===== config.mk =====
export PLATFORM = ihp-sg13g2
export DESIGN_NAME = spi_sram_ctrl
export DESIGN_NICKNAME = d
export VERILOG_FILES = /design/src/rtl/spi_sram_pkg.sv /design/src/rtl/spi_shift_reg.sv /design/src/rtl/spi_sram_ctrl.sv
export SDC_FILE = /design/constraint.sdc
export NUM_CORES = 1
export LEC_CHECK = 0
export BUFFER_PORTS_ARGS = -buffer_cell sg13g2_buf_1
export CAP_MARGIN = 25
export CORE_MARGIN = 20
export CORE_UTILIZATION = 43
export CTS_BUF_LIST = sg13g2_buf_16
export CTS_CLUSTER_SIZE = 8
export DETAILED_ROUTE_END_ITERATION = 10
export PLACE_DENSITY = 0.72
export REMOVE_ABC_BUFFERS = 1
export SLEW_MARGIN = 20
export SYNTH_ARGS = -nofsm -noshare
export SYNTH_HDL_FRONTEND = slang
export SYNTH_SLANG_ARGS = --single-unit

===== constraint.sdc =====
create_clock -name sck -period 3.35 [get_ports sck]
set_clock_uncertainty 0.15 [all_clocks]
set_input_delay 0.335 -clock sck [delete_from_list [all_inputs] [get_ports sck]]
set_output_delay 0.335 -clock sck [all_outputs]
set_load 0.01 [all_outputs]

===== src/rtl/spi_sram_pkg.sv =====
// Shared opcodes and FSM encoding for the SPI-to-SRAM bridge.
package spi_sram_pkg;

    localparam logic [7:0] CMD_WRITE = 8'h02;
    localparam logic [7:0] CMD_READ  = 8'h03;

    typedef enum logic [2:0] {
        ST_IDLE  = 3'd0,
        ST_CMD   = 3'd1,
        ST_ADDR  = 3'd2,
        ST_WDATA = 3'd3,
        ST_RDATA = 3'd4,
        ST_ERR   = 3'd5
    } state_t;

    function automatic int max_int(input int a, input int b);
        return (a > b) ? a : b;
    endfunction

endpackage


===== src/rtl/spi_shift_reg.sv =====
// Generic MSB-first shift register with parallel load, used for
// both the serial-in command/data path and the serial-out read path.
module spi_shift_reg #(
    parameter int W = 8
) (
    input  logic         i_clk,
    input  logic         i_rst,
    input  logic         i_clr,
    input  logic         i_load,
    input  logic [W-1:0] i_load_val,
    input  logic         i_shift,
    input  logic         i_din,
    output logic [W-1:0] o_q
);

    logic [W-1:0] r_q;

    always_ff @(posedge i_clk) begin
        if (i_rst || i_clr) begin
            r_q <= '0;
        end else if (i_load) begin
            r_q <= i_load_val;
        end else if (i_shift) begin
            r_q <= {r_q[W-2:0], i_din};
        end
    end

    assign o_q = r_q;

endmodule


===== src/rtl/spi_sram_ctrl.sv =====
// SPI slave bridging write (0x02) and streaming read (0x03) commands
// onto a simple strobe-based SRAM port, single clock domain on sck.
module spi_sram_ctrl
    import spi_sram_pkg::*;
#(
    parameter int ADDR_W = 16,
    parameter int DATA_W = 8
) (
    input  logic              sck,
    input  logic              rst,
    input  logic              cs_n,
    input  logic              sdi,
    output logic              sdo,
    output logic [ADDR_W-1:0] sram_addr,
    output logic [DATA_W-1:0] sram_wdata,
    output logic              sram_we,
    output logic              sram_re,
    input  logic [DATA_W-1:0] sram_rdata
);

    localparam int IN_W  = max_int(8, DATA_W);
    localparam int CNT_W = $clog2(max_int(ADDR_W, DATA_W) + 1);

    state_t              r_state;
    logic [CNT_W-1:0]    r_cnt;
    logic                r_is_rd;
    logic [ADDR_W-1:0]   r_addr;
    logic [DATA_W-1:0]   r_wdata;
    logic                r_we;
    logic                r_re;

    logic [IN_W-1:0]     w_in_q;
    logic [IN_W-1:0]     w_in_next;
    logic [7:0]          w_cmd;
    logic [DATA_W-1:0]   w_word;
    logic [DATA_W-1:0]   w_out_q;
    logic                w_out_load;
    logic                w_out_shift;
    logic                w_unused;

    // Decode looks at the byte including the bit arriving on this edge.
    assign w_in_next = {w_in_q[IN_W-2:0], sdi};
    assign w_cmd     = w_in_next[7:0];
    assign w_word    = w_in_next[DATA_W-1:0];
    assign w_unused  = &{1'b0, w_in_q[IN_W-1]};

    spi_shift_reg #(.W(IN_W)) u_in_shift (
        .i_clk      (sck),
        .i_rst      (rst),
        .i_clr      (cs_n),
        .i_load     (1'b0),
        .i_load_val ({IN_W{1'b0}}),
        .i_shift    (1'b1),
        .i_din      (sdi),
        .o_q        (w_in_q)
    );

    // Read word arrives the edge after the strobe; otherwise shift out.
    assign w_out_load  = (r_state == ST_RDATA) && r_re;
    assign w_out_shift = (r_state == ST_RDATA) && !r_re;

    spi_shift_reg #(.W(DATA_W)) u_out_shift (
        .i_clk      (sck),
        .i_rst      (rst),
        .i_clr      (cs_n),
        .i_load     (w_out_load),
        .i_load_val (sram_rdata),
        .i_shift    (w_out_shift),
        .i_din      (1'b0),
        .o_q        (w_out_q)
    );

    always_ff @(posedge sck) begin
        if (rst) begin
            r_state <= ST_IDLE;
            r_cnt   <= '0;
            r_is_rd <= 1'b0;
            r_addr  <= '0;
            r_wdata <= '0;
            r_we    <= 1'b0;
            r_re    <= 1'b0;
        end else if (cs_n) begin
            r_state <= ST_IDLE;
            r_cnt   <= '0;
            r_we    <= 1'b0;
            r_re    <= 1'b0;
        end else begin
            r_we <= 1'b0;
            r_re <= 1'b0;
            unique case (r_state)
                ST_IDLE: begin
                    r_state <= ST_CMD;
                    r_cnt   <= CNT_W'(1);
                end
                ST_CMD: begin
                    if (r_cnt == CNT_W'(7)) begin
                        r_cnt <= '0;
                        if (w_cmd == CMD_WRITE) begin
                            r_is_rd <= 1'b0;
                            r_state <= ST_ADDR;
                        end else if (w_cmd == CMD_READ) begin
                            r_is_rd <= 1'b1;
                            r_state <= ST_ADDR;
                        end else begin
                            r_state <= ST_ERR;
                        end
                    end else begin
                        r_cnt <= r_cnt + CNT_W'(1);
                    end
                end
                ST_ADDR: begin
                    r_addr <= {r_addr[ADDR_W-2:0], sdi};
                    if (r_cnt == CNT_W'(ADDR_W - 1)) begin
                        r_cnt <= '0;
                        if (r_is_rd) begin
                            r_state <= ST_RDATA;
                            r_re    <= 1'b1;
                        end else begin
                            r_state <= ST_WDATA;
                        end
                    end else begin
                        r_cnt <= r_cnt + CNT_W'(1);
                    end
                end
                ST_WDATA: begin
                    if (r_we) begin
                        r_addr <= r_addr + ADDR_W'(1);
                    end
                    if (r_cnt == CNT_W'(DATA_W - 1)) begin
                        r_cnt   <= '0;
                        r_wdata <= w_word;
                        r_we    <= 1'b1;
                    end else begin
                        r_cnt <= r_cnt + CNT_W'(1);
                    end
                end
                ST_RDATA: begin
                    if (r_re) begin
                        r_cnt <= '0;
                    end else begin
                        r_cnt <= r_cnt + CNT_W'(1);
                        // Prefetch next word while bit 0 is still on sdo.
                        if (r_cnt == CNT_W'(DATA_W - 2)) begin
                            r_re   <= 1'b1;
                            r_addr <= r_addr + ADDR_W'(1);
                        end
                    end
                end
                ST_ERR: begin
                    r_cnt <= '0;
                end
                default: begin
                    r_state <= ST_IDLE;
                end
            endcase
        end
    end

    assign sdo        = w_out_q[DATA_W-1];
    assign sram_addr  = r_addr;
    assign sram_wdata = r_wdata;
    assign sram_we    = r_we;
    assign sram_re    = r_re;

endmodule


Yosys cells after proc, flatten, opt, wreduce, memory -nomap -nowiden
Index checks and enable logic that the tools add are counted.

word-level totals
  input port bits = 12
  output and inout bits = 27
  bits in registers = 50

operators by class
  bitwise gates (word level) = 3
  $add $sub $neg = 2
  reductions and logical operators = 17
  equal/unequal tests = 15
  muxes and demuxes = 24

operator list
  kind                   count
  $mux 16                3
  $pmux 16 s3            1
  $pmux 5 s5             1
  $add 16x1->16 const B  1
  $eq 8x2->1 const B     2
  $mux 8                 2
  $mux 3                 5
  $mux 5                 3
  $pmux 3 s4             1
  $eq 5x3->1 const B     2
  $ne 2x2->1 const B     4
  $mux 1                 7
  $eq 3x2->1 const B     2
  $eq 3x3->1 const B     2
  $reduce_and 3->1       2
  $reduce_or 3->1        2
  $add 5x1->5 const B    1
  $eq 5x4->1 const B     1
  $reduce_and 5->1       1
  $reduce_bool 5->1      1
  $reduce_and 4->1       1
  $reduce_bool 2->1      2
  $reduce_or 2->1        2
  $eq 3x1->1 const B     1
  other kinds (8)        11

Logic depth before layout (Yosys ltp)
Gate-level depths: netlist (run 1).

  depth in word-level cells = 5
  gate-level depth with buffers = 8
  depth with buffers taken out = 5

Modules after synthesis
Synthesis (run 1) repeated with hierarchy kept, for this count alone.

unflattened totals
  cells, all modules = 377
  area total of the unflattened synthesis = 5744.2 sq um

by module, submodules not included
  module         cells an instance  area an instance (sq um)  instances
  spi_sram_ctrl  287                4096.8                    1
  spi_shift_reg  45                 823.7                     2

Worst setup path after synthesis (run 1)
OpenSTA, ideal clock, no wires.

  path kind = reg-to-reg
  start = register r_state[1]
  end = register r_addr[12], in the netlist sram_addr[12]
  library setup time = 0.138 ns
  setup slack = 2.019 ns
  data arrival time = 1.042 ns
  cell stages (with the launch flop) = 9
  period minus slack after synthesis = 1.331 ns
  cell sequence = dfrbpq_1 buf_8 nor2b_2 o21ai_1 a221oi_1 buf_8 buf_16 nand3_1 a221oi_1

between the ends
  longest elaborated chain between the ends = 3

RTL lines
  element                                                    line                  source
  start: declaration                                         spi_sram_ctrl.sv:24   state_t r_state;
  start signal: assignment                                   spi_sram_ctrl.sv:75   r_state <= ST_IDLE;
  start signal: assignment                                   spi_sram_ctrl.sv:83   r_state <= ST_IDLE;
  start signal: assignment                                   spi_sram_ctrl.sv:92   r_state <= ST_CMD;
  $eq 3x3->1 or $eq 3x2->1 (tied branches)                   spi_sram_ctrl.sv:90   unique case (r_state)
  $ne 2x1->1 (no source line), or another cell as far along  --
  $reduce_and 5->1 (no source line)                          --
  end signal: assignment                                     spi_sram_ctrl.sv:112  r_addr <= {r_addr[ADDR_W-2:0], sdi};
  end signal: assignment                                     spi_sram_ctrl.sv:127  r_addr <= r_addr + ADDR_W'(1);
  end signal: assignment                                     spi_sram_ctrl.sv:145  r_addr <= r_addr + ADDR_W'(1);
  end: declaration                                           spi_sram_ctrl.sv:27   logic [ADDR_W-1:0] r_addr;

Several ways; a longest one is shown, not always the timed one.
A chain may end at the register's enable or synchronous reset.

Worst setup path after layout (run 1)
  start = register r_state[2]
  end = register r_addr[7], in the netlist sram_addr[7]

The elaborated chain is that of the path after synthesis.

==> results of run 1 <==
[state kept, by name, indices dropped and copies added, names as in the netlist]
register / cells
sram_addr: 16
sram_wdata: 8
u_out_shift.o_q: 8
u_in_shift.o_q: 7
r_cnt: 5
r_state: 3
r_is_rd: 1
sram_re: 1
sram_we: 1
[through the flow]
stage	util (%)	worst slack (ps)	cell area (sq um)	instances	hold WS [ps]
after global placement	49.8	1390	5820	423	125
after CTS	53.6	1310	6260	438	134
after detailed placement	49.8	1330	5820	423	126
final	53.6	1290	6260	438	129
after global routing	53.6	1130	6260	438	145
after floorplan	-	1170	5400	365	112
[layer usage]
metal / global-route usage, % / vias to the layer above / routed length, um
Metal5: 0 / - / 0
Metal4: 0 / 0 / 221
Metal3: 8.71 / 48 / 3980
Metal2: 15.1 / 1062 / 4850
Metal1: - / 1353 / -
[cells in the mapped netlist, drive strengths merged]
cell type	instances	area [sq um]
xnor2	3	43.5
nor4	3	32.7
nand3	20	181
nor3	20	181
mux2	23	417
a221oi	8	116
nor2	41	301
buf	19	240
nand4	8	87.1
a22oi	5	54.2
or2	3	27.2
nand2	25	181
and3	4	50.8
xor2	1	14.5
and4	1	14.5
dfrbpq	50	2450
nor2b	6	58.1
inv	18	99.8
a21o	8	102
nand3b	1	12.7
a21oi	24	218
and2	27	245
tiehi	1	7.26
o21ai	16	145
[power breakdown]
part | internal, mW | switching [mW] | total [mW]
Clock | 0.396 | 0.180 | 0.576
Combinational | 0.0160 | 0.0357 | 0.0517
Sequential | 0.816 | 0.00362 | 0.820
Total | 1.23 | 0.219 | 1.45
[final cells by class]
| type | instances | area, sq um |
|---|---|---|
| clock buffers | 9 | 408 |
| clock inverters | 6 | 32.7 |
| fillers | 672 | 5430 |
| inverters | 18 | 99.8 |
| multi-input cells | 247 | 2480 |
| flip-flops and latches | 50 | 2450 |
| tie cells | 50 | 363 |
| repair buffers | 58 | 421 |
[path summary, 6_finish.rpt]
check | from | to | slack (ps) | cells past startpoint
max reg2reg | r_state[2]$_SDFFE_PP0P_ | sram_addr[7]$_SDFFE_PP0P_ | 1290 | 9
min | u_in_shift.o_q[5]$_SDFF_PP0_ | u_in_shift.o_q[6]$_SDFF_PP0_ | 130 | 1
min reg2reg | u_in_shift.o_q[5]$_SDFF_PP0_ | u_in_shift.o_q[6]$_SDFF_PP0_ | 130 | 1
max | r_state[2]$_SDFFE_PP0P_ | sram_addr[7]$_SDFFE_PP0P_ | 1290 | 9
[kinds of logic after synthesis]
group | share of synthesized area [%]
flops | 46.4
simple gates | 26.0
other cells | 0.137
xor+xnor | 1.10
mux | 7.90
compound gates | 12.0
buf+inv | 6.43
==> run summary, run 1 <==
Core footprint: 0.0117 sq mm
Cells after synthesis: 335
RSZ-0062 raised after global routing: no
Worst-path fanout max: 8
CP arrival: 1950 ps
Cts-stage hold buffer count: 0
Cell mode on critical path: buf_1
Yosys warnings: 1
Grt ovf: 0
Hold Path Class: reg -> reg
Drt initial violations: 131
1st-pass router iterations: 4
Area Growth Syn to Fin: 18.5%
PwrDens: 231 mW/mm^2
CP delay by family, top: buffers and inverters
# clock sinks: 50
Routed len/inst: 20.7 um
DIE WIDTH: 151 um
Worst path buffer plus inverter count: 4
Tightest Pin Transition: 371 ps
Global-route wire length before repair: 14.9 mm
Tapcells: 0
Hpwl dp: 7.00 mm
Tcrit/Tclk final: 61.5%
Type of origin of the critical path: register
Clock latency on the worst-skew pair: 160 ps
Crit. End Element: register
Reg clk slew, reported paths: 30 ps
Initial core utilization: 45.2%
Most frequent cells in the layout: 58 x buf_1, 50 x dfrbpq_1, 50 x tiehi, 40 x nor2_1, 27 x and2_1
Commonest non-fill, non-tap cell in the layout: buf_1
DRC viols: 0
Die H: 151 um
Finish-stage setup viols: 0
Critical path class: reg -> reg
Post-Synthesis Cell Area: 0.00528 sq mm
Hold Vio Cnt, Final: 0
Fin crit period: 2060 ps
Post-CTS Resized: 0
Vias in the first global route: 2494
Sequential area share after synthesis: 46.4%
Ant. Diodes: 0
WL final: 9.05 mm
Slew Viols, Final: 0
Port Buffers: 38
# rows: 28
# nets final: 446
Tot GR Track Use: 5.76%
CTS tree: built
Io pins: 39
H-tree Lvls: 3
Max VDD drop: 2.03 mV
Setup TNS: 0 ps
Via count: 2463
Required time worst endpoint: 3240 ps
Max_cap viols: 0
Die Area: 0.0227 sq mm
Initial antenna violation count: 0
CP max-delay cell: a221oi_1
Num CTS Buffers: 9
Post-DRT Antenna Nets: 0
Max-fanout violation count: 0
Synth Register Bits: 50
Rel. slew slack: 85.2%
Final GP Congestion: 0.481
Status: complete, no violations
DR vias/cell: 5.62
Largest net degree at the start of global routing: 9
Max clock buf depth: 2
CP peak stage delay: 270 ps
Leak pwr: 365 nW
CP Cell Sequence: buf_1 > nor2b_1 > nand2_1 > a221oi_1 > buf_1 > buf_1 > buf_1 > mux2_1 > a21oi_1
Avg Inst Size Synth: 15.8 sq um
Post-CTS Setup Inserts: 0
Share of post-route cells with drive strength above 1: 2.74%
Root buffer cell: buf_16
Pwr Total: 1.45 mW
Yosys cell types: 31
Highest clock rate: 0.485 GHz
Power figures use the tool's default switching activity.
==> inputs of run 2 (changes only) <==
==> constraint.sdc (replaced) <==
create_clock -name sck -period 2.14 [get_ports sck]
set_clock_uncertainty 0.15 [all_clocks]
set_input_delay 0.214 -clock sck [delete_from_list [all_inputs] [get_ports sck]]
set_output_delay 0.214 -clock sck [all_outputs]
set_load 0.01 [all_outputs]
==> run summary, run 2 (synthesis results as in run 1) <==
Status: complete, no violations
H-tree Lvls: 3 (unchanged)
Root buffer cell: buf_16
Area of the multi-input gates: 0.00248 sq mm (unchanged)
Worst Hold Launch: sram_rdata[0]
Tcrit/Tclk final: 78.5% (+17 points)
DIE WIDTH: 151 um (unchanged)
Cts-stage hold buffer count: 0 (unchanged)
Drt initial violations: 100 (-24%)
Die Area: 0.0227 sq mm (unchanged)
Pre-CTS setup slack: 522 ps (-804 ps)
Commonest non-fill, non-tap cell in the layout: buf_1
Core footprint: 0.0117 sq mm (unchanged)
Post-CTS Setup Inserts: 0 (unchanged)
Wire length on Metal2: 4.89 mm (+0.70%)
Sequential share of power: 56.7% (about the same)
Final Hold Slack: 86.2 ps (-43.1 ps)
Pwr Total: 2.26 mW (+56%)
Tapcells: 0 (unchanged)
Tot GR Track Use: 5.96% (+0.20 points)
P_sw: 340 uW (+55%)
Clock latency on the worst-skew pair: 160 ps (about the same)
Area Growth Syn to Fin: 18.5% (unchanged)
Placed cell count: 423 (unchanged)
Rel. slew slack: 85.4% (+0.22 points)
Ant. Diodes: 0 (unchanged)
# rows: 28 (unchanged)
DRC viols: 0 (unchanged)
PwrDens: 361 mW/mm^2 (+56%)
Leak pwr: 364 nW (-0.32%)
Fillcell total: 671 (-0.15%)
Port Buffers: 38 (unchanged)
Worst-path fanout max: 8 (unchanged)
Slew Viols, Final: 0 (unchanged)
Reg clk slew, reported paths: 20 ps (about the same)
Register area: 0.00245 sq mm (unchanged)
CP Capture Point: sram_addr[7]$_SDFFE_PP0P_
Crit. End Element: register
# nets final: 446 (unchanged)
CTS tree: built
Max clock buf depth: 2 (unchanged)
1st-pass router iterations: 4 (unchanged)
Vias in the first global route: 2651 (+6.3%)
Share of post-route cells with drive strength above 1: 2.74% (unchanged)
Post-CTS Resized: 0 (unchanged)
FF-to-FF End: sram_addr[7]$_SDFFE_PP0P_
Routed len/inst: 21.3 um (+3.1%)
Hpwl dp: 7.14 mm (+2.0%)
Max_cap viols: 0 (unchanged)
P_int: 1.92 mW (+57%)
Highest clock rate: 0.596 GHz (+23%)
Grt ovf: 0 (unchanged)
Hold Vio Cnt, Final: 0 (unchanged)
R2R cell count: 7 (-2)
Tightest Pin Transition: 366 ps (-5.53 ps)
# clock sinks: 50 (unchanged)
Clk pwr share: 39.6% (-0.2 points)
Io pins: 39 (unchanged)
Max-fanout violation count: 0 (unchanged)
Flop2flop setup slack: 460 ps (-830 ps)
Via count: 2509 (+1.9%)
WL final: 9.34 mm (+3.1%)
Critical path class: reg -> reg
Logic pwr share: 3.6% (about the same)
DR vias/cell: 5.73 (+1.9%)
Die H: 151 um (unchanged)
Switching share of power: 15.0% (-0.12 points)
Largest net degree at the start of global routing: 9 (unchanged)
Setup TNS: 0 ps (unchanged)
Fin crit period: 1680 ps (-381 ps)
RSZ-0062 raised after global routing: no
Required time worst endpoint: 2030 ps (-1210 ps)
Max reg flops: 16 (unchanged)
Num CTS Buffers: 9 (unchanged)
DR WL Metal4: 281 um (+27%)
Finish-stage setup viols: 0 (unchanged)
Reg-to-Reg Start: r_state[2]$_SDFFE_PP0P_
Most frequent cells in the layout: 58 x buf_1, 50 x dfrbpq_1, 50 x tiehi, 40 x nor2_1, 27 x and2_1
Layout Cells excl Fill: 438 (unchanged)
Max VDD drop: 4.23 mV (+110%)
Global-route wire length before repair: 15.6 mm (+5.1%)
Initial core utilization: 45.2% (unchanged)
Type of origin of the critical path: register
Initial antenna violation count: 0 (unchanged)
Hold Path Class: in -> reg
Setup ws final: 461 ps (-829 ps)
Post-DRT Antenna Nets: 0 (unchanged)
CP arrival: 1560 ps (-390 ps)
Final GP Congestion: 0.481 (+0.10%)
Crit path from: r_state[2]$_SDFFE_PP0P_
Metal3 wire length: 4.17 mm (+4.8%)
[run 2: power by group through the flow]
stage / Clock [mW] / Sequential [mW] / Combinational [mW]
floorplan: 0 / 1.29 / 0.0505
finish: 0.896 / 1.28 / 0.0823
global placement: 0 / 1.29 / 0.0792
CTS: 0.924 / 1.28 / 0.0801
global route: 0.956 / 1.28 / 0.0927
detailed placement: 0 / 1.29 / 0.0799
[run 2: area by class of cell]
| class | instances | share of cell area, % |
|---|---|---|
| clock buffers | 9 | 6.52 |
| clock inverters | 6 | 0.522 |
| inverters | 18 | 1.59 |
| multi-input cells | 247 | 39.7 |
| flip-flops and latches | 50 | 39.1 |
| tie cells | 50 | 5.80 |
| repair buffers | 58 | 6.73 |
[run 2: worst min path at each step]
stage / to / slack, ps / cells past startpoint
5_1_grt: u_out_shift.o_q[0]$_SDFFE_PP0P_ / 70 / 3
2_1_floorplan: u_in_shift.o_q[1]$_SDFF_PP0_ / 110 / 1
4_1_cts: u_out_shift.o_q[0]$_SDFFE_PP0P_ / 70 / 3
3_5_place_dp: u_in_shift.o_q[1]$_SDFF_PP0_ / 120 / 1
6_report: u_out_shift.o_q[0]$_SDFFE_PP0P_ / 90 / 3
3_3_place_gp: u_in_shift.o_q[1]$_SDFF_PP0_ / 120 / 1
[run 2: layer usage]
layer / up-vias / global-route usage (%) / share of wire (%)
Metal1: 1348 / - / -
Metal2: 1102 / 14.9 / 52
Metal3: 59 / 9.52 / 45
Metal4: 0 / 0 / 3.0
Metal5: - / 0 / 0
[run 2: through the flow]
step / area (sq um) / util (%)
after floorplan: 5400 / -
after global placement: 5820 / 49.8
after detailed placement: 5820 / 49.8
after CTS: 6260 / 53.6
after global routing: 6260 / 53.6
final: 6260 / 53.6
[run 2: critical path, cell delays in order (launching register included)]
cell	delay (ps)
dfrbpq_1	250
nor2b_1	220
nand2_1	100
a221oi_1	150
buf_1	190
buf_1	210
mux2_1	200
a21oi_1	70
==> inputs of run 3 (changes only) <==
--- a/config.mk
+++ b/config.mk
@@ -12,7 +12,7 @@
 export CTS_BUF_LIST = sg13g2_buf_16
 export CTS_CLUSTER_SIZE = 8
 export DETAILED_ROUTE_END_ITERATION = 10
-export PLACE_DENSITY = 0.72
+export PLACE_DENSITY = 0.74
 export REMOVE_ABC_BUFFERS = 1
 export SLEW_MARGIN = 20
 export SYNTH_ARGS = -nofsm -noshare
==> constraint.sdc (replaced) <==
create_clock -name sck -period 1.4 [get_ports sck]
set_clock_uncertainty 0.15 [all_clocks]
set_input_delay 0.14 -clock sck [delete_from_list [all_inputs] [get_ports sck]]
set_output_delay 0.14 -clock sck [all_outputs]
set_load 0.01 [all_outputs]
==> run summary, run 3 (synthesis results as in run 1) <==
Setup ws final: 63.1 ps (-398 ps)
R2R cell count: 7 (unchanged)
Most frequent cells in the layout: 78 x buf_1, 50 x tiehi, 47 x dfrbpq_1, 39 x nor2_1, 27 x and2_1
Area Growth Syn to Fin: 24.6%
Commonest non-fill, non-tap cell in the layout: buf_1
Register area: 0.00245 sq mm (+0.22%)
Hold endpoint: u_in_shift.o_q[0]$_SDFF_PP0_
Final Hold Slack: 75.0 ps (-11.2 ps)
Metal3 wire length: 4.25 mm (+1.9%)
Initial core utilization: 45.2% (unchanged)
Via count: 2613 (+4.1%)
Worst-path fanout max: 7 (-1)
DR WL Metal4: 205 um (-27%)
Type of origin of the critical path: register
Max clock buf depth: 2 (unchanged)
DIE WIDTH: 151 um (unchanged)
Max VDD drop: 8.42 mV (+99%)
Finish-stage setup viols: 0 (unchanged)
Pre-CTS setup slack: -8.74 ps (-531 ps)
Fin crit period: 1340 ps (-342 ps)
Port Buffers: 38 (unchanged)
Area of the multi-input gates: 0.00250 sq mm (+0.80%)
Fillcell total: 642 (-4.3%)
Root buffer cell: buf_16
Tapcells: 0 (unchanged)
Critical path class: reg -> reg
Flop2flop setup slack: 60 ps (-400 ps)
Hpwl dp: 7.54 mm (+5.7%)
DR vias/cell: 5.58 (-2.5%)
Routed len/inst: 21.1 um (-1.2%)
Die H: 151 um (unchanged)
Pwr Total: 3.49 mW (+54%)
FF-to-FF End: sram_addr[14]$_SDFFE_PP0P_
Global-route wire length before repair: 15.9 mm (+1.7%)
Tightest Pin Transition: 302 ps (-63.9 ps)
Reg clk slew, reported paths: 30 ps (about the same)
H-tree Lvls: 3 (unchanged)
Slew Viols, Final: 0 (unchanged)
Required time worst endpoint: 1290 ps (-740 ps)
CP arrival: 1230 ps (-330 ps)
Core footprint: 0.0117 sq mm (unchanged)
CTS tree: built
Wire length on Metal2: 5.40 mm (+11%)
PwrDens: 531 mW/mm^2 (+47%)
Max-fanout violation count: 0 (unchanged)
Ant. Diodes: 0 (unchanged)
Final GP Congestion: 0.489 (+1.6%)
Clock latency on the worst-skew pair: 160 ps (about the same)
Grt ovf: 0 (unchanged)
Status: complete, no violations
Die Area: 0.0227 sq mm (unchanged)
Rel. slew slack: 88.0% (+2.5 points)
RSZ-0062 raised after global routing: yes
Max_cap viols: 0 (unchanged)
WL final: 9.86 mm (+5.6%)
Initial antenna violation count: 0 (unchanged)
Hold Path Class: in -> reg
Setup TNS: 0 ps (unchanged)
Hold Vio Cnt, Final: 0 (unchanged)
Tot GR Track Use: 6.18% (+0.22 points)
# clock sinks: 50 (unchanged)
Placed cell count: 449 (+6.1%)
Largest net degree at the start of global routing: 9 (unchanged)
Io pins: 39 (unchanged)
Hold depth: 2 (-1)
Reg-to-Reg Start: r_state[1]$_SDFFE_PP0P_
Drt initial violations: 91 (-9.0%)
Worst Hold Launch: sdi
Num CTS Buffers: 9 (unchanged)
Crit. End Element: register
Max reg flops: 16 (unchanged)
Tcrit/Tclk final: 95.5% (+17 points)
Final instance area: 0.00658 sq mm (+5.1%)
1st-pass router iterations: 4 (unchanged)
Final Core Density: 56.3% (+2.7 points)
# nets final: 476 (+6.7%)
Post-DRT Antenna Nets: 0 (unchanged)
Highest clock rate: 0.748 GHz (+26%)
Share of post-route cells with drive strength above 1: 6.20% (+3.5 points)
Layout Cells excl Fill: 468 (+6.8%)
DRC viols: 0 (unchanged)
Leak pwr: 352 nW (-3.4%)
Vias in the first global route: 2642 (-0.34%)
Placed cell areas: 0.00606 sq mm (+4.1%)
# rows: 28 (unchanged)
-- run 3: cell types whose count changed in the layout (fill, tap and decap cells not counted), moves of 2 or more --
cell,previous run,this run
dfrbpq_2,0,3
buf_2,0,3
buf_8,0,2
dfrbpq_1,50,47
buf_1,58,78
buf_4,0,4
-- run 3: worst max path at each step --
stage / endpoint / cells after the start / startpoint
after detailed placement: sram_addr[5]$_SDFFE_PP0P_ / 7 / r_state[2]$_SDFFE_PP0P_
after floorplan: sram_addr[13]$_SDFFE_PP0P_ / 5 / r_state[1]$_SDFFE_PP0P_
final: sram_addr[14]$_SDFFE_PP0P_ / 7 / r_state[1]$_SDFFE_PP0P_
after global routing: sram_addr[12]$_SDFFE_PP0P_ / 7 / r_cnt[2]$_SDFFE_PP0P_
after global placement: r_is_rd$_SDFFE_PP0P_ / 5 / u_in_shift.o_q[2]$_SDFF_PP0_
after CTS: sram_addr[12]$_SDFFE_PP0P_ / 7 / r_state[2]$_SDFFE_PP0P_
-- run 3: power breakdown --
group	internal (mW)	switching, mW
clock	0.947	0.441
sequential	1.95	0.00804
combinational	0.0507	0.0915
-- run 3: critical path, cell delays in order, from the launching register on --
cell	delay, ps
dfrbpq_2	220
nor2b_2	120
o21ai_1	50
a221oi_1	150
buf_2	140
buf_1	100
nand3_1	120
mux2_1	170
-- run 3: what timing repair did --
action                                 in CTS  in global routing
setup buffers                               3                  0
hold buffers                                1                  0
pin swaps                                   1                  1
endpoints found under the hold margin       1                  0
resized for setup                           0                 11
setup endpoints to repair                   3                 16
-- run 3: final cells by class --
| type | count | share of cell area (%) |
|---|---|---|
| Timing Repair Buffer | 88 | 10.9 |
| Tie cell | 50 | 5.52 |
| Clock buffer | 9 | 6.21 |
| Clock inverter | 6 | 0.497 |
| Inverter | 18 | 1.52 |
| Multi-Input combinational cell | 247 | 38.1 |
| Sequential cell | 50 | 37.3 |
-- run 3: metal layers --
layer	vias to the layer above	share of wire [%]	global-route usage [%]
Metal5	-	0	0
Metal4	0	2.1	0
Metal3	47	43	9.49
Metal2	1149	55	16.0
Metal1	1417	-	-
